File: config.mk
export PLATFORM = ihp-sg13g2
export DESIGN_NAME = risc_core_mc_flat
export DESIGN_NICKNAME = d
export VERILOG_FILES = /design/src/rtl/risc_core_mc_if.sv /design/src/rtl/risc_core_mc.sv /design/src/flat_wrapper.sv
export SDC_FILE = /design/constraint.sdc
export NUM_CORES = 1
export LEC_CHECK = 0
export BUFFER_PORTS_ARGS = -buffer_cell sg13g2_buf_2
export CAP_MARGIN = 10
export CORE_MARGIN = 20
export CORE_UTILIZATION = 45
export CTS_BUF_LIST = sg13g2_buf_4 sg13g2_buf_8
export DETAILED_ROUTE_END_ITERATION = 7
export GPL_ROUTABILITY_DRIVEN = 0
export PLACE_DENSITY = 0.71
export SYNTH_ARGS = -nofsm -noshare
export SYNTH_HDL_FRONTEND = slang
export SYNTH_SLANG_ARGS = --single-unit
File: constraint.sdc
create_clock -name clk -period 2.1 [get_ports clk]
set_input_delay 0.42 -clock clk [delete_from_list [all_inputs] [get_ports clk]]
set_output_delay 0.42 -clock clk [all_outputs]
set_load 0.02 [all_outputs]
File: src/rtl/risc_core_mc_if.sv
// Bus bundle of the multi-cycle RISC core: instruction ROM port and
// data-memory request/acknowledge port.
//   imem_addr  : instruction address (core -> ROM)
//   imem_rdata : instruction word, registered by the ROM (ROM -> core)
//   dmem_req   : data transfer request, held until acknowledged
//   dmem_we    : 1 = write, 0 = read
//   dmem_addr  : data address
//   dmem_wdata : store data
//   dmem_rdata : load data, sampled in the acknowledge cycle
//   dmem_ack   : transfer complete
interface risc_core_mc_if #(
    parameter int DATA_W = 8,
    parameter int ADDR_W = 8
);
    logic [ADDR_W-1:0] imem_addr;
    logic [15:0]       imem_rdata;
    logic              dmem_req;
    logic              dmem_we;
    logic [ADDR_W-1:0] dmem_addr;
    logic [DATA_W-1:0] dmem_wdata;
    logic [DATA_W-1:0] dmem_rdata;
    logic              dmem_ack;

    modport master (
        output imem_addr,
        input  imem_rdata,
        output dmem_req,
        output dmem_we,
        output dmem_addr,
        output dmem_wdata,
        input  dmem_rdata,
        input  dmem_ack
    );

    modport slave (
        input  imem_addr,
        output imem_rdata,
        input  dmem_req,
        input  dmem_we,
        input  dmem_addr,
        input  dmem_wdata,
        output dmem_rdata,
        output dmem_ack
    );
endinterface

File: src/rtl/risc_core_mc.sv
// Multi-cycle RISC core: FETCH/DECODE/EXEC/MEM/WB state machine, four
// registers with R0 hardwired to zero, stalling data-memory handshake and
// a memory-mapped I/O port at the all-ones data address.
//   clk            : clock
//   reset          : asynchronous, active-low reset
//   bus            : instruction ROM and data-memory port (master side)
//   ext_data_in    : I/O input, sampled in EXEC of an I/O load
//   data_out       : registered I/O output, updated by an I/O store
//   data_out_valid : one-cycle pulse after each I/O store
//   halted         : high once HALT has executed, until reset
module risc_core_mc #(
    parameter int DATA_W = 8,
    parameter int ADDR_W = 8
) (
    input  logic                  clk,
    input  logic                  reset,
    risc_core_mc_if.master        bus,
    input  logic [DATA_W-1:0]     ext_data_in,
    output logic [DATA_W-1:0]     data_out,
    output logic                  data_out_valid,
    output logic                  halted
);
    typedef enum logic [2:0] {
        S_FETCH  = 3'd0,
        S_DECODE = 3'd1,
        S_EXEC   = 3'd2,
        S_MEM    = 3'd3,
        S_WB     = 3'd4,
        S_HALTED = 3'd5
    } state_t;

    localparam logic [2:0] OP_ADD   = 3'd0;
    localparam logic [2:0] OP_SUB   = 3'd1;
    localparam logic [2:0] OP_LOAD  = 3'd2;
    localparam logic [2:0] OP_STORE = 3'd3;
    localparam logic [2:0] OP_JUMP  = 3'd4;
    localparam logic [2:0] OP_BEQZ  = 3'd5;
    localparam logic [2:0] OP_ADDI  = 3'd6;
    localparam logic [2:0] OP_HALT  = 3'd7;

    localparam logic [ADDR_W-1:0] IO_ADDR = {ADDR_W{1'b1}};

    state_t            state_r, next_state_s;
    logic [ADDR_W-1:0] pc_r;
    logic [15:0]       ir_r;
    logic [DATA_W-1:0] r1_r, r2_r, r3_r;
    logic [DATA_W-1:0] wb_data_r;
    logic              req_r, we_r;
    logic [ADDR_W-1:0] addr_r;
    logic [DATA_W-1:0] wdata_r;
    logic [DATA_W-1:0] data_out_r;
    logic              valid_r;
    logic              halted_r;

    logic [2:0]        op_s;
    logic [1:0]        rd_s, rs1_s, rs2_s;
    logic [7:0]        imm8_s;
    logic [DATA_W-1:0] imm_d_s;
    logic [ADDR_W-1:0] imm_a_s;
    logic [DATA_W-1:0] rs1_val_s, rs2_val_s, rd_val_s;
    logic [ADDR_W-1:0] ea_s;
    logic              io_hit_s;
    logic [ADDR_W-1:0] pc_next_s;
    logic [DATA_W-1:0] alu_s;

    // Register-file read port; index 0 is the hardwired zero register.
    function automatic logic [DATA_W-1:0] reg_read(
        input logic [1:0]        idx,
        input logic [DATA_W-1:0] v1,
        input logic [DATA_W-1:0] v2,
        input logic [DATA_W-1:0] v3
    );
        case (idx)
            2'd1:    return v1;
            2'd2:    return v2;
            2'd3:    return v3;
            default: return {DATA_W{1'b0}};
        endcase
    endfunction

    assign op_s      = ir_r[15:13];
    assign rd_s      = ir_r[12:11];
    assign rs1_s     = ir_r[10:9];
    assign rs2_s     = ir_r[8:7];
    assign imm8_s    = ir_r[7:0];
    assign imm_d_s   = DATA_W'(imm8_s);
    assign imm_a_s   = ADDR_W'(imm8_s);
    assign rs1_val_s = reg_read(rs1_s, r1_r, r2_r, r3_r);
    assign rs2_val_s = reg_read(rs2_s, r1_r, r2_r, r3_r);
    assign rd_val_s  = reg_read(rd_s, r1_r, r2_r, r3_r);
    assign ea_s      = ADDR_W'(rs1_val_s) + imm_a_s;
    assign io_hit_s  = (ea_s == IO_ADDR);

    // ALU result and next PC for the instruction held in IR.
    always_comb begin
        alu_s     = {DATA_W{1'b0}};
        pc_next_s = pc_r + ADDR_W'(1'b1);
        case (op_s)
            OP_ADD:  alu_s = rs1_val_s + rs2_val_s;
            OP_SUB:  alu_s = rs1_val_s - rs2_val_s;
            OP_ADDI: alu_s = rs1_val_s + imm_d_s;
            default: alu_s = {DATA_W{1'b0}};
        endcase
        if (op_s == OP_JUMP) begin
            pc_next_s = imm_a_s;
        end else if ((op_s == OP_BEQZ) && (rs1_val_s == {DATA_W{1'b0}})) begin
            pc_next_s = imm_a_s;
        end else begin
            pc_next_s = pc_r + ADDR_W'(1'b1);
        end
    end

    // State register.
    always_ff @(posedge clk or negedge reset) begin
        if (!reset) begin
            state_r <= S_FETCH;
        end else begin
            state_r <= next_state_s;
        end
    end

    // Next-state logic; I/O-address accesses bypass MEM entirely.
    always_comb begin
        next_state_s = state_r;
        case (state_r)
            S_FETCH:  next_state_s = S_DECODE;
            S_DECODE: next_state_s = S_EXEC;
            S_EXEC: begin
                case (op_s)
                    OP_ADD, OP_SUB, OP_ADDI: next_state_s = S_WB;
                    OP_LOAD:   next_state_s = io_hit_s ? S_WB : S_MEM;
                    OP_STORE:  next_state_s = io_hit_s ? S_FETCH : S_MEM;
                    OP_JUMP, OP_BEQZ: next_state_s = S_FETCH;
                    OP_HALT:   next_state_s = S_HALTED;
                    default:   next_state_s = S_FETCH;
                endcase
            end
            S_MEM: begin
                if (bus.dmem_ack) begin
                    next_state_s = (op_s == OP_LOAD) ? S_WB : S_FETCH;
                end else begin
                    next_state_s = S_MEM;
                end
            end
            S_WB:     next_state_s = S_FETCH;
            S_HALTED: next_state_s = S_HALTED;
            default:  next_state_s = S_FETCH;
        endcase
    end

    // Datapath: PC, IR, register file, bus request and I/O registers.
    always_ff @(posedge clk or negedge reset) begin
        if (!reset) begin
            pc_r       <= {ADDR_W{1'b0}};
            ir_r       <= 16'h0000;
            r1_r       <= {DATA_W{1'b0}};
            r2_r       <= {DATA_W{1'b0}};
            r3_r       <= {DATA_W{1'b0}};
            wb_data_r  <= {DATA_W{1'b0}};
            req_r      <= 1'b0;
            we_r       <= 1'b0;
            addr_r     <= {ADDR_W{1'b0}};
            wdata_r    <= {DATA_W{1'b0}};
            data_out_r <= {DATA_W{1'b0}};
            valid_r    <= 1'b0;
            halted_r   <= 1'b0;
        end else begin
            valid_r <= 1'b0;
            case (state_r)
                S_DECODE: ir_r <= bus.imem_rdata;
                S_EXEC: begin
                    if (op_s != OP_HALT) begin
                        pc_r <= pc_next_s;
                    end
                    case (op_s)
                        OP_ADD, OP_SUB, OP_ADDI: wb_data_r <= alu_s;
                        OP_LOAD: begin
                            if (io_hit_s) begin
                                wb_data_r <= ext_data_in;
                            end else begin
                                req_r   <= 1'b1;
                                we_r    <= 1'b0;
                                addr_r  <= ea_s;
                                wdata_r <= {DATA_W{1'b0}};
                            end
                        end
                        OP_STORE: begin
                            if (io_hit_s) begin
                                data_out_r <= rd_val_s;
                                valid_r    <= 1'b1;
                            end else begin
                                req_r   <= 1'b1;
                                we_r    <= 1'b1;
                                addr_r  <= ea_s;
                                wdata_r <= rd_val_s;
                            end
                        end
                        OP_HALT: halted_r <= 1'b1;
                        default: halted_r <= halted_r;
                    endcase
                end
                S_MEM: begin
                    // Bus fields stay constant until the acknowledge cycle.
                    if (bus.dmem_ack) begin
                        req_r   <= 1'b0;
                        we_r    <= 1'b0;
                        addr_r  <= {ADDR_W{1'b0}};
                        wdata_r <= {DATA_W{1'b0}};
                        if (op_s == OP_LOAD) begin
                            wb_data_r <= bus.dmem_rdata;
                        end
                    end
                end
                S_WB: begin
                    // Writes to R0 are dropped by the default branch.
                    case (rd_s)
                        2'd1:    r1_r <= wb_data_r;
                        2'd2:    r2_r <= wb_data_r;
                        2'd3:    r3_r <= wb_data_r;
                        default: r1_r <= r1_r;
                    endcase
                end
                default: halted_r <= halted_r;
            endcase
        end
    end

    assign bus.imem_addr  = pc_r;
    assign bus.dmem_req   = req_r;
    assign bus.dmem_we    = we_r;
    assign bus.dmem_addr  = addr_r;
    assign bus.dmem_wdata = wdata_r;
    assign data_out       = data_out_r;
    assign data_out_valid = valid_r;
    assign halted         = halted_r;
endmodule
File: src/flat_wrapper.sv
// flat-port wrapper written by rule: the top's interface ports become plain ports
module risc_core_mc_flat 
#(
    parameter int DATA_W = 8,
    parameter int ADDR_W = 8
)
  (clk, reset, ext_data_in, data_out, data_out_valid, halted, bus_imem_addr, bus_imem_rdata, bus_dmem_req, bus_dmem_we, bus_dmem_addr, bus_dmem_wdata, bus_dmem_rdata, bus_dmem_ack);
  risc_core_mc_if #(.DATA_W(DATA_W), .ADDR_W(ADDR_W)) bus_i ();
  input  logic clk;
  input  logic reset;
  input  logic [DATA_W-1:0] ext_data_in;
  output logic [DATA_W-1:0] data_out;
  output logic data_out_valid;
  output logic halted;
  output wire logic [$bits(bus_i.imem_addr)-1:0] bus_imem_addr;
  input wire logic [$bits(bus_i.imem_rdata)-1:0] bus_imem_rdata;
  output wire logic [$bits(bus_i.dmem_req)-1:0] bus_dmem_req;
  output wire logic [$bits(bus_i.dmem_we)-1:0] bus_dmem_we;
  output wire logic [$bits(bus_i.dmem_addr)-1:0] bus_dmem_addr;
  output wire logic [$bits(bus_i.dmem_wdata)-1:0] bus_dmem_wdata;
  input wire logic [$bits(bus_i.dmem_rdata)-1:0] bus_dmem_rdata;
  input wire logic [$bits(bus_i.dmem_ack)-1:0] bus_dmem_ack;
  assign bus_imem_addr = bus_i.imem_addr;
  assign bus_i.imem_rdata = bus_imem_rdata;
  assign bus_dmem_req = bus_i.dmem_req;
  assign bus_dmem_we = bus_i.dmem_we;
  assign bus_dmem_addr = bus_i.dmem_addr;
  assign bus_dmem_wdata = bus_i.dmem_wdata;
  assign bus_i.dmem_rdata = bus_dmem_rdata;
  assign bus_i.dmem_ack = bus_dmem_ack;
  risc_core_mc #(.DATA_W(DATA_W), .ADDR_W(ADDR_W)) u_core (.clk(clk), .reset(reset), .bus(bus_i), .ext_data_in(ext_data_in), .data_out(data_out), .data_out_valid(data_out_valid), .halted(halted));
endmodule
== After elaboration in Yosys (flattened, before gate mapping) ==
Cells that the tools add are included.
Operators by class
  $add $sub $neg: 4
  multiplexer cells: 35
  eq/ne operators: 32
  reduce and logical (&&, ||, !) cells: 17
Operators with widths (number)
  $pmux W8 S3: 4
  $mux W8: 10
  $pmux W8 S2: 5
  $pmux W3 S5: 2
  $eq A3 B3 Y1 const B: 6
  $add A8 B8 Y8: 2
  $eq A2 B2 Y1 const B: 6
  $eq A3 B2 Y1 const B: 4
  $reduce_and A2 Y1: 5
  $reduce_and A5 Y1: 2
  $mux W3: 3
  $ne A3 B3 Y1 const B: 3
  $add A8 B1 Y8 const B: 1
  $eq A8 B8 Y1 const B: 1
  $logic_not A8 Y1: 1
  $sub A8 B8 Y8: 1
  $mux W1: 7
  $eq A2 B1 Y1 const B: 3
  $eq A3 B1 Y1 const B: 2
  $logic_not A3 Y1: 2
  $ne A2 B2 Y1 const B: 3
  $ne A3 B1 Y1 const B: 2
  $pmux W1 S2: 3
  $reduce_and A4 Y1: 1
  8 further kinds: 9
Word-level totals
  flip-flop bits (word level): 87
  output and inout bits: 36
  input bits: 35
  logic and storage cells: 102

== Longest topological paths before layout ==
Gate-level depths: netlist of the first run.
  depth in word-level cells: 7
  mapped depth: 16

== Least setup slack after synthesis of the first run ==
Ideal clock, no wire load.
  path type: register to register
  start point: register u_core.ir_r[9]
  end point: register u_core.wb_data_r[1]
  cell stages (with the launch flop): 17
  data arrival time: 1.869 ns
  library setup time: 0.122 ns
  path slack: 0.109 ns
  data required time: 1.978 ns
  cell sequence: dfrbpq_1 > buf_8 > nor2b_2 > buf_8 > a22oi_1 > buf_4 > o21ai_1 > nand4_1 > buf_4 > o21ai_1 > nand4_1 > a21o_1 > a21oi_1 > a21o_2 > and2_1 > buf_8 > mux2_1
Between the ends
  longest elaborated chain between the ends: 6
  elaborated cells between the ends (all ways): 13
RTL lines
  from (decl): line risc_core_mc.sv:45  | logic [15:0] ir_r;
  from (signal assigned): line risc_core_mc.sv:170  | S_DECODE: ir_r <= bus.imem_rdata;
  $eq A2 B2 Y1 or $eq A2 B1 Y1 (tied branches): line risc_core_mc.sv:73  | case (idx)
  $pmux W8 S3 (*): line risc_core_mc.sv:73
  $add A8 B8 Y8, or another cell as far along: line risc_core_mc.sv:91, risc_core_mc.sv:101
  $eq A8 B8 Y1 or $pmux W8 S3 (tied branches): line risc_core_mc.sv:92, risc_core_mc.sv:98
  $ne A3 B2 Y1 (no source line) or $pmux W8 S2 (tied branches)
  $reduce_and A5 Y1 (no source line) or $pmux W8 S2 (tied branches)
  to (signal assigned): line risc_core_mc.sv:159  | wb_data_r <= {DATA_W{1'b0}};
  to (signal assigned): line risc_core_mc.sv:176  | OP_ADD, OP_SUB, OP_ADDI: wb_data_r <= alu_s;
  to (signal assigned): line risc_core_mc.sv:179  | wb_data_r <= ext_data_in;
  to (decl): line risc_core_mc.sv:47  | logic [DATA_W-1:0] wb_data_r;
Mark *: on every way between the ends. The rest lies on a longest branch, timed or not.
A chain may end at the register's enable or synchronous reset.

== Worst setup path in the final report of the first run ==
  start point: register u_core.ir_r[9]
  end point: register u_core.data_out_r[1], in the netlist u_core.data_out[1]
Between the ends
  longest elaborated chain between the ends: 5
  elaborated cells between the ends (all ways): 7
RTL lines
  $eq A2 B2 Y1 or $eq A2 B1 Y1 (tied branches): line risc_core_mc.sv:73
  $pmux W8 S3 (*): line risc_core_mc.sv:73
  $add A8 B8 Y8 (*): line risc_core_mc.sv:91  | assign ea_s = ADDR_W'(rs1_val_s) + imm_a_s;
  $eq A8 B8 Y1 (*): line risc_core_mc.sv:92  | assign io_hit_s = (ea_s == IO_ADDR);
  $reduce_and A3 Y1 (no source line) (*)
  to (signal assigned): line risc_core_mc.sv:164  | data_out_r <= {DATA_W{1'b0}};
  to (signal assigned): line risc_core_mc.sv:189  | data_out_r <= rd_val_s;
  to (decl): line risc_core_mc.sv:51  | logic [DATA_W-1:0] data_out_r;
Marks and branches as above.

==> results of run 1 <==
-- report_power, final --
part           total, mW  internal, mW  switching, mW
Combinational       4.33          2.10           2.22
Clock               1.04         0.602          0.438
Sequential          3.47          3.07          0.397
-- tightest hold or removal path, stage by stage (launching register included) --
cell	delay, ps
dfrbpq_1	170
inv_1	40
o21ai_1	40
-- final cells by class --
type / count / area (µm²) / area share
clock buffers: 17 / 401.0 / 0.03386
inverters: 31 / 168.7 / 0.01425
clock inverters: 9 / 48.99 / 0.004137
multi-input cells: 437 / 5176 / 0.4372
repair buffers: 201 / 1780 / 0.1503
flip-flops and latches: 87 / 4266 / 0.3603
-- cell families after synthesis --
| group | Yosys count | share of synthesized area |
|---|---|---|
| XOR/XNOR | 32 | 0.04629 |
| AO/OA/AOI/OAI | 128 | 0.1290 |
| AND/OR/NAND/NOR | 178 | 0.1584 |
| flip-flops | 87 | 0.4248 |
| buffers and inverters | 80 | 0.06257 |
| multiplexers | 99 | 0.1790 |
-- state kept, by name, summed over array words and instances, names as in the netlist --
register               count
u_core.r1_r                8
u_core.bus.dmem_we         1
u_core.wb_data_r           8
u_core.bus.dmem_wdata      8
u_core.bus.dmem_req        1
u_core.state_r             3
u_core.bus.dmem_addr       8
u_core.data_out_valid      1
u_core.r3_r                8
u_core.data_out            8
u_core.ir_r               16
u_core.r2_r                8
u_core.halted              1
u_core.bus.imem_addr       8
-- final timing paths --
path	endpoint	depth (start not counted)	startpoint	slack, ps
max	u_core.data_out[1]	16	u_core.ir_r[9]	-120
min	u_core.halted	2	u_core.halted	290
max reg2reg	u_core.data_out[1]	16	u_core.ir_r[9]	-120
min reg2reg	u_core.halted	2	u_core.halted	290
max in group asynchronous	u_core.r3_r[7]	3	reset	1140
min in group asynchronous	u_core.bus.dmem_wdata[6]	1	reset	460
-- layer usage --
layer / global-route usage / vias to the layer above / share of wire
Metal5: 0 / - / 0.00093
Metal2: 0.1975 / 2270 / 0.51
Metal1: - / 2532 / -
Metal3: 0.1314 / 126 / 0.46
Metal4: 0 / 2 / 0.027
-- what timing repair did --
item,CTS,global route
resized for setup,8,13
setup buffers,13,12
pin swaps,12,11
setup endpoints to repair,36,39
hold buffers,0,0
-- layout by cell type (no fill, tap or decap) --
cell type  instances
nand2_2            2
a221oi_1           4
nand4_1            9
buf_8             20
a21oi_1           28
xor2_1             7
nor4_1             1
inv_1             40
buf_2             79
and3_1             5
or4_1              1
nand3b_1           4
and4_1             4
o21ai_1           43
xnor2_1           25
buf_1            114
nor2b_2            3
mux2_1            99
nor2_2             1
buf_16             3
a22oi_1           39
dfrbpq_2           2
a21o_2             1
nor2_1            24
or3_1              1
and2_1            23
nor3_1             8
nand2_1           36
nor2b_1           31
a21o_1            10
buf_4              2
nand2b_1           8
nand3_1           16
a21oi_2            3
dfrbpq_1          85
or2_1              1
==> impl_metrics.json, run 1 <==
{
  "clock_skew_ps": 8.453,
  "cts-buffers-inserted": 17,
  "port-buffer-count": 70,
  "clk_latency_ps": 230,
  "crit_slowest_cell": "dfrbpq_2",
  "mappedNetlistNets": 639,
  "non_filler_instance_count_after_layout": 782,
  "syn_area_um2": 10040,
  "drc": 0,
  "final_cell_area_um2": 11840,
  "initial_util": 0.4695,
  "synth_most_common_cell": "mux2_1",
  "metal3_wirelength_um": 9874,
  "grt_pass1_vias": 4959,
  "unrepaired_setup_endpoints_after_global_routing": "true",
  "die_x_um": 189.3,
  "worst_hold_margin_ps": 290.4,
  "num_rows": 38,
  "yosysWarnings": 1,
  "design.die.area_um2": 35850,
  "placedInstanceArea_um2": 11040,
  "post_detailed_route_via_to_cell_ratio": 6.304,
  "max-slew-margin-rel": 0.7818,
  "dpl_worst_slack_ps": -138.6,
  "wl_per_cell_um": 27.46,
  "synth_cells": 604,
  "postRouteWirelength_um": 21470,
  "worstMarginPinSlew_ps": 547.0,
  "sequential_element_share_of_the_synthesized_area": 0.4248,
  "global_route_wire_length_before_repair_um": 33320,
  "cellLeakagePower_nw": 666.3,
  "critPathBufInv": 5,
  "dr_total_vias": 4930,
  "coreArea_um2": 21370,
  "fillerInstances": 1180,
  "clk_root_buffer_cell": "buf_8",
  "die-height_um": 189.3,
  "max_clock_freq_mhz": 449.9,
  "final_core_utilization": 0.5540,
  "post_layout_minimum_cycle_time_ps": 2223,
  "yosys_most_used_dff": "dfrbpq_1",
  "end_kind": "register",
  "final_antenna_diode_count": 0,
  "route.antenna.remaining_nets": 0,
  "timing.critical_path.fanout_max": 8,
  "synth_cell_type_count": 32,
  "peakVddDrop_mv": 22.72,
  "synth.area.top_cells": "dfrbpq_1 42%, mux2_1 18%, a22oi_1 4.2%",
  "routedLengthmetal2_um": 10990,
  "cts.path.max_buffers": 2,
  "fin_setup_tns_ps": -2927,
  "floorplan.tapcells": 0,
  "firstDrtPassIters": 4,
  "setup.worst_path.class": "reg2reg",
  "drive_gt1_frac": 0.1483,
  "top_level_i_o_count": 71,
  "drv_slew": 0,
  "ctsHtreeMaxLevel": 4,
  "tritoncts_num_sinks": 87,
  "synth-seq-cells": 87,
  "cp_data_arrival_time_ps": 2340,
  "power.total_mw": 8.835,
  "timing_hold_violations_final": 0,
  "synth_commonest_cells": "99 x mux2_1, 87 x dfrbpq_1, 43 x o21ai_1, 39 x a22oi_1, 38 x nand2_1",
  "worst-endpoint-required_ps": 2210,
  "final.setup.worst_slack_ps": -122.9,
  "critical_path.cell_chain": "buf_2, mux2_1, a22oi_1, nand2b_1, nand4_1, buf_2, buf_1, a21o_1, a21o_1, and4_1, nand2_2, nor2_2, nand4_1, buf_4, buf_16, mux2_1",
  "timing.hold.worst.class": "reg2reg",
  "antenna_found_initial": 0,
  "worst_path_largest_cell_delay_ps": 220,
  "cts_tree": "done",
  "synth_top_area_cell": "dfrbpq_1",
  "grt_use_total": 0.08042,
  "timing.final.crit_share": 1.059,
  "finalSetupViolCount": 34,
  "cap_viol_max_count": 0,
  "grt.overflow.total": 0,
  "crit_family": "simple AND/OR/NAND/NOR gates",
  "failed_checks": "max-fanout violations, negative setup slack",
  "clk_transition_reported_paths_ps": 30,
  "timing.critical_path.from_type": "register",
  "drtIter0Drc": 311,
  "dpl.cell_count": 731,
  "power.density_nw_per_um2": 746.2,
  "drv_fanout": 1,
  "syn_to_final_growth_pct": 17.99,
  "synth_top_cell_area_share": 0.4248,
  "grt_max_degree": 17,
  "hpwl_um": 17150,
  "route.metal4.wl_um": 583,
  "outcome": "finished with violations",
  "nets": 810,
  "syn_avg_cell_area_um2": 16.61
}
Power figures use the tool's default switching activity.
==> run 2, diff against run 1 <==
--- a/config.mk
+++ b/config.mk
@@ -9,10 +9,11 @@
 export CAP_MARGIN = 10
 export CORE_MARGIN = 20
 export CORE_UTILIZATION = 45
-export CTS_BUF_LIST = sg13g2_buf_4 sg13g2_buf_8
+export CTS_BUF_LIST = sg13g2_buf_4
 export DETAILED_ROUTE_END_ITERATION = 7
 export GPL_ROUTABILITY_DRIVEN = 0
-export PLACE_DENSITY = 0.71
+export PLACE_DENSITY = 0.68
+export RECOVER_POWER = 100
 export SYNTH_ARGS = -nofsm -noshare
 export SYNTH_HDL_FRONTEND = slang
 export SYNTH_SLANG_ARGS = --single-unit
==> constraint.sdc (replaced) <==
create_clock -name clk -period 2.56 [get_ports clk]
set_input_delay 0.512 -clock clk [delete_from_list [all_inputs] [get_ports clk]]
set_output_delay 0.512 -clock clk [all_outputs]
set_load 0.02 [all_outputs]
==> run 2 against run 1 <==
Net effect: the flow finishes with violations (max-fanout violations); total power decreased by 25%; via count down 4.8%; count of clock-buffer cells in the layout unchanged; core utilization decreased by 4.3 points; flip-flop and latch count stayed put; clock power shrank 45%; first-iteration DRC count decreased by 15%; critical path depth shrank 3; largest power group unchanged.
==> impl_metrics.json, run 2 (same netlist as run 1, synthesis figures left out) <==
{
  "routedLengthmetal2_um": 10430,
  "crit_family": "simple AND/OR/NAND/NOR gates",
  "mostFrequentLayoutCells": "99 x mux2_1, 93 x buf_1, 87 x dfrbpq_1",
  "crit_slowest_cell": "dfrbpq_1",
  "timing.critical_path.depth": 13,
  "timing.critical_path.fanout_max": 8,
  "cap_viol_max_count": 0,
  "final_core_utilization": 0.5105,
  "finalSetupViolCount": 0,
  "grt.overflow.total": 0,
  "num_rows": 38,
  "antenna_found_initial": 0,
  "placedInstanceArea_um2": 10640,
  "seq_area_um2": 4262,
  "dr.max_layer_used": "Metal5",
  "cts_tree": "done",
  "tritoncts_num_sinks": 87,
  "peakVddDrop_mv": 7.983,
  "postRouteWirelength_um": 21040,
  "nets": 740,
  "end_kind": "register",
  "max-slew-margin-rel": 0.7868,
  "r2r.worst_path.cells": 13,
  "grt_max_degree": 17,
  "hold_path_stages": 2,
  "port-buffer-count": 70,
  "initial_util": 0.4695,
  "combinational_share_of_power": 0.481,
  "route.antenna.remaining_nets": 0,
  "syn_to_final_growth_pct": 8.733,
  "power.internal_mw": 4.222,
  "power_switching_mw": 2.361,
  "worst_hold_margin_ps": 289.5,
  "max_reg_flops": 16,
  "multi_input_area_um2": 5146,
  "timing.hold.worst.class": "reg2reg",
  "worst_r2r_startpoint": "u_core.ir_r[9]",
  "wl_per_cell_um": 29.55,
  "critPathBufInv": 2,
  "dpl.cell_count": 684,
  "hold_path.startpoint": "u_core.halted",
  "ctsHtreeMaxLevel": 4,
  "largest-register": "u_core.ir_r",
  "clk_transition_reported_paths_ps": 50,
  "max_clock_freq_mhz": 423.2,
  "cts.path.max_buffers": 2,
  "clk_root_buffer_cell": "buf_4",
  "post_layout_minimum_cycle_time_ps": 2363,
  "die-height_um": 189.3,
  "final_cell_area_um2": 10910,
  "cp_data_arrival_time_ps": 2540,
  "non_filler_instance_count_after_layout": 712,
  "final_antenna_diode_count": 0,
  "drc": 0,
  "cts-buffers-inserted": 17,
  "post_detailed_route_via_to_cell_ratio": 6.591,
  "fin_setup_tns_ps": 0,
  "timing.critical_path.from_type": "register",
  "cellLeakagePower_nw": 703.9,
  "fillerInstances": 1247,
  "grt_pass1_vias": 4831,
  "drtIter0Drc": 264,
  "global_route_wire_length_before_repair_um": 32570,
  "r2r_setup_slack_ps": 200,
  "hpwl_um": 17000,
  "grt_use_total": 0.07882,
  "dr_total_vias": 4693,
  "share_seq_of_total_power": 0.432,
  "switching_portion_of_total_power": 0.3586,
  "outcome": "finished with violations",
  "worst-endpoint-required_ps": 2740,
  "power.density_nw_per_um2": 603.4,
  "drv_fanout": 1,
  "worst_path_largest_cell_delay_ps": 260,
  "top_level_i_o_count": 71,
  "clock_skew_ps": 9.558,
  "ctsHoldBuffers": 0,
  "clk_latency_ps": 290,
  "design.die.area_um2": 35850,
  "failed_checks": "max-fanout violations",
  "setup.worst_path.class": "reg2reg",
  "floorplan.tapcells": 0,
  "drv_slew": 0,
  "route.metal4.wl_um": 797,
  "die_x_um": 189.3,
  "worstMarginPinSlew_ps": 534.5,
  "critical_path.cell_chain": "nor2b_2, a22oi_1, buf_1, nand2b_1, and2_1, o21ai_1, nand4_1, a21o_1, and2_1, nor2_2, nand3b_1, buf_1, mux2_1",
  "layout_commonest_cell": "mux2_1",
  "timing_hold_violations_final": 0,
  "timing.final.crit_share": 0.9230,
  "power.share.clock": 0.087,
  "metal3_wirelength_um": 9792,
  "drive_gt1_frac": 0.08146,
  "coreArea_um2": 21370,
  "firstDrtPassIters": 6,
  "critical_path.startpoint": "u_core.ir_r[9]"
}
## run 2: stage by stage
| step | total power [mW] | worst slack (ps) |
|---|---|---|
| after global routing | 7.005 | -0.1203 |
| after detailed placement | 6.030 | 83.65 |
| after global placement | 5.913 | 210.4 |
| after floorplan | 5.253 | 568.7 |
| final | 6.584 | 197.2 |
| after CTS | 6.602 | 72.80 |
## run 2: power by group through the flow
stage / logic [mW] / registers (mW) / clock network, mW
6_report: 3.17 / 2.85 / 0.570
4_1_cts: 3.17 / 2.85 / 0.581
3_3_place_gp: 3.06 / 2.85 / 0
3_5_place_dp: 3.16 / 2.87 / 0
2_1_floorplan: 2.47 / 2.78 / 0
5_1_grt: 3.47 / 2.90 / 0.632
## run 2: per-layer routing
| metal | vias to the layer above | global-route usage |
|---|---|---|
| Metal5 | - | 0 |
| Metal3 | 154 | 0.1298 |
| Metal1 | 2390 | - |
| Metal4 | 3 | 0.001611 |
| Metal2 | 2146 | 0.1907 |
## run 2: layout make-up
cell class	count	share of cell area
Multi-Input combinational cell	437	0.4716
Sequential cell	87	0.3906
Timing Repair Buffer	131	0.09528
Clock buffer	17	0.02261
Inverter	31	0.01546
Clock inverter	9	0.004490
## run 2: worst paths after layout
| kind | endpoint |
|---|---|
| worst max-delay path | u_core.bus.dmem_wdata[2] |
| worst min-delay path | u_core.halted |
| worst max register to register | u_core.bus.dmem_wdata[2] |
| worst min register to register | u_core.halted |
| max in group asynchronous | u_core.ir_r[4] |
| min in group asynchronous | u_core.bus.dmem_wdata[6] |
## run 2: what timing repair did
action | CTS | global route
setup buffers | 0 | 2
setup endpoints to repair | 0 | 31
resized for setup | 0 | 2
## run 2: worst reg2reg max path, stage by stage, from the launching register on
cell,delay (ps)
dfrbpq_1,260
nor2b_2,210
a22oi_1,180
buf_1,120
nand2b_1,180
and2_1,110
o21ai_1,90
nand4_1,210
a21o_1,170
and2_1,90
nor2_2,60
nand3b_1,110
buf_1,240
mux2_1,210
==> run 3, diff against run 2 <==
--- a/config.mk
+++ b/config.mk
@@ -5,14 +5,15 @@
 export SDC_FILE = /design/constraint.sdc
 export NUM_CORES = 1
 export LEC_CHECK = 0
+export ABC_AREA = 1
 export BUFFER_PORTS_ARGS = -buffer_cell sg13g2_buf_2
 export CAP_MARGIN = 10
 export CORE_MARGIN = 20
-export CORE_UTILIZATION = 45
+export CORE_UTILIZATION = 50
 export CTS_BUF_LIST = sg13g2_buf_4
 export DETAILED_ROUTE_END_ITERATION = 7
 export GPL_ROUTABILITY_DRIVEN = 0
-export PLACE_DENSITY = 0.68
+export PLACE_DENSITY = 0.75
 export RECOVER_POWER = 100
 export SYNTH_ARGS = -nofsm -noshare
 export SYNTH_HDL_FRONTEND = slang
==> run 3 against run 2 <==
Net effect: the flow still finishes with violations (max-fanout violations); wire length decreased by 8.4%; total power decreased by 14%; sequential share of layout area increased by 3.6 points; final cell count increased by 8.6%; clock skew increased by 4.7 ps; maximum frequency decreased by 0.35%; critical path depth increased by 10; non-clock buffer count decreased by 19.
==> impl_metrics.json, run 3 <==
{
  "power.share.clock": 0.102,
  "die-height_um": 174.7,
  "placedInstanceArea_um2": 9772,
  "max-slew-margin-rel": 0.8253,
  "drc": 0,
  "yosys_most_used_dff": "dfrbpq_1",
  "switching_portion_of_total_power": 0.3722,
  "grt.overflow.total": 0,
  "num_rows": 34,
  "synth_top_cell_area_share": 0.4695,
  "die_x_um": 174.7,
  "grt_max_degree": 17,
  "synth_most_common_cell": "nand2_1",
  "hold_path.startpoint": "u_core.halted",
  "clock_skew_ps": 14.22,
  "yosysWarnings": 1,
  "antenna_found_initial": 0,
  "clk_latency_ps": 300,
  "worst_hold_margin_ps": 288.5,
  "final_cell_area_um2": 10000,
  "max_clock_freq_mhz": 421.7,
  "synth-seq-cells": 87,
  "clk_root_buffer_cell": "buf_4",
  "ctsHoldBuffers": 0,
  "design.die.area_um2": 30530,
  "coreArea_um2": 17270,
  "drv_fanout": 1,
  "clk_transition_reported_paths_ps": 50,
  "grt_use_total": 0.08536,
  "failed_checks": "max-fanout violations",
  "mostFrequentLayoutCells": "186 x nand2_1, 89 x inv_1, 87 x dfrbpq_1",
  "cap_viol_max_count": 0,
  "syn_to_final_growth_pct": 10.17,
  "drive_gt1_frac": 0.08797,
  "cts_tree": "done",
  "timing.critical_path.fanout_max": 8,
  "non_filler_instance_count_after_layout": 773,
  "r2r.worst_path.cells": 23,
  "wl_per_cell_um": 24.93,
  "setup.worst_path.class": "reg2reg",
  "final_antenna_diode_count": 0,
  "nets": 801,
  "port-buffer-count": 70,
  "dpl.cell_count": 744,
  "mappedNetlistNets": 691,
  "cts-buffers-inserted": 17,
  "layout_commonest_cell": "nand2_1",
  "timing_hold_violations_final": 0,
  "cellLeakagePower_nw": 489.0,
  "worst_hold_path.endpoint": "u_core.halted",
  "power_switching_mw": 2.106,
  "peakVddDrop_mv": 12.53,
  "r2r_setup_slack_ps": 190,
  "synth.area.top_cells": "dfrbpq_1 47%, nand2_1 15%, o21ai_1 8.1%",
  "synth_cell_type_count": 27,
  "cp_data_arrival_time_ps": 2550,
  "largest-register": "u_core.ir_r",
  "timing.critical_path.from_type": "register",
  "dr_total_vias": 4744,
  "worst_r2r_startpoint": "u_core.ir_r[10]",
  "initial_util": 0.5255,
  "post_detailed_route_via_to_cell_ratio": 6.137,
  "cts.path.max_buffers": 2,
  "worst_r2r_endpoint": "u_core.wb_data_r[6]",
  "worst-endpoint-required_ps": 2740,
  "postRouteWirelength_um": 19270,
  "unrepaired_setup_endpoints_after_global_routing": "false",
  "fin_setup_tns_ps": 0,
  "ctsHtreeMaxLevel": 4,
  "syn_area_um2": 9077,
  "drv_slew": 0,
  "worstMarginPinSlew_ps": 438.0,
  "synth_commonest_cells": "185 x nand2_1, 87 x dfrbpq_1, 81 x o21ai_1, 80 x inv_1, 42 x nand3_1",
  "finalSetupViolCount": 0,
  "power.total_mw": 5.659,
  "global_route_wire_length_before_repair_um": 30030,
  "hpwl_um": 15520,
  "max_reg_flops": 16,
  "top_level_i_o_count": 71,
  "tritoncts_num_sinks": 87,
  "sequential_element_share_of_the_synthesized_area": 0.4695,
  "route.antenna.remaining_nets": 0,
  "timing.final.crit_share": 0.9262,
  "synth_cells": 656,
  "share_seq_of_total_power": 0.490,
  "grt_pass1_vias": 4567,
  "syn_avg_cell_area_um2": 13.84,
  "hold_path_stages": 1,
  "floorplan.tapcells": 0,
  "outcome": "finished with violations",
  "power.internal_mw": 3.552,
  "post_layout_minimum_cycle_time_ps": 2371,
  "combinational_share_of_power": 0.409,
  "firstDrtPassIters": 5,
  "end_kind": "register",
  "power.density_nw_per_um2": 565.8,
  "drtIter0Drc": 268,
  "synth_top_area_cell": "dfrbpq_1",
  "timing.hold.worst.class": "reg2reg"
}
run 3: cell count changes after synthesis, sizes merged, moves of 23 or more:
| cell | delta |
|---|---|
| a22oi | -33 |
| nand3 | +26 |
| and2 | -23 |
| nand2 | +158 |
| nor2b | -26 |
| buf | -28 |
| o21ai | +38 |
| inv | +50 |
| mux2 | -94 |
run 3: stage by stage:
stage | worst slack, ps | util
final | 188.8 | 0.5790
after global routing | 13.78 | 0.5790
after CTS | 116.2 | 0.5829
after detailed placement | 151.6 | 0.5658
after global placement | 268.3 | 0.5658
after floorplan | 534.2 | -
run 3: repair_timing:
item                       4_1_cts  5_1_grt
gates resized for setup          0        1
setup endpoints to repair        0        7
setup buffers                    0        3
run 3: critical path, stage by stage (launching register included):
cell	delay (ps)
dfrbpq_1	290
inv_8	50
nor2_2	150
nand2_2	70
nand3_1	110
nand2_2	80
o21ai_1	160
nand2_2	80
nand2_2	50
nand2_1	60
nand2_2	50
nand2_2	50
nand2_2	50
nand2_2	50
nand2_1	50
xor2_1	170
nor2_1	80
nand2_2	60
nand3_1	70
nand2_1	120
buf_1	180
buf_1	130
nand2_1	60
nand2_1	40
run 3: how the worst max path moves through the flow:
| stage | startpoint | endpoint | slack (ps) | depth (start not counted) |
|---|---|---|---|---|
| after CTS | u_core.ir_r[10] | u_core.data_out[1] | 120 | 21 |
| after global placement | u_core.ir_r[10] | u_core.data_out[0] | 270 | 21 |
| after floorplan | u_core.ir_r[10] | u_core.data_out[6] | 530 | 22 |
| after global routing | u_core.ir_r[10] | u_core.data_out[6] | 10 | 22 |
| final | u_core.ir_r[10] | u_core.wb_data_r[6] | 190 | 23 |
| after detailed placement | u_core.ir_r[10] | u_core.data_out[1] | 150 | 21 |
run 3: cell type report:
| type | instances | area, µm² |
|---|---|---|
| clock buffer | 17 | 246.8 |
| clock inverter | 9 | 48.99 |
| fill | 999 | 7272 |
| inverter | 81 | 453.6 |
| multi-input combinational | 467 | 4110 |
| sequential | 87 | 4262 |
| timing repair buffer | 112 | 880.0 |
run 3: per-layer routing:
layer | global-route usage | wire length (µm)
Metal2 | 0.2145 | 9776
Metal3 | 0.1348 | 8565
Metal4 | 0.001474 | 932
Metal5 | 0 | 0
run 3: cell families (layout without fill, tap and decap cells):
| logic type | Yosys count | count (layout) | synth area share |
|---|---|---|---|
| AOI/OAI and AO/OA | 129 | 129 | 0.1347 |
| and+or+nand+nor | 310 | 310 | 0.2736 |
| muxes | 5 | 5 | 0.009994 |
| xor gates and xnor gates | 23 | 23 | 0.03678 |
| DFF | 87 | 87 | 0.4695 |
| buffers and inverters | 102 | 219 | 0.07536 |
run 3: power groups by stage:
| stage | registers, mW | clock network [mW] | logic, mW |
|---|---|---|---|
| CTS | 2.78 | 0.585 | 2.33 |
| finish | 2.77 | 0.575 | 2.31 |
| global placement | 2.79 | 0 | 2.25 |
| floorplan | 2.79 | 0 | 1.67 |
| detailed placement | 2.80 | 0 | 2.31 |
| global route | 2.81 | 0.629 | 2.57 |
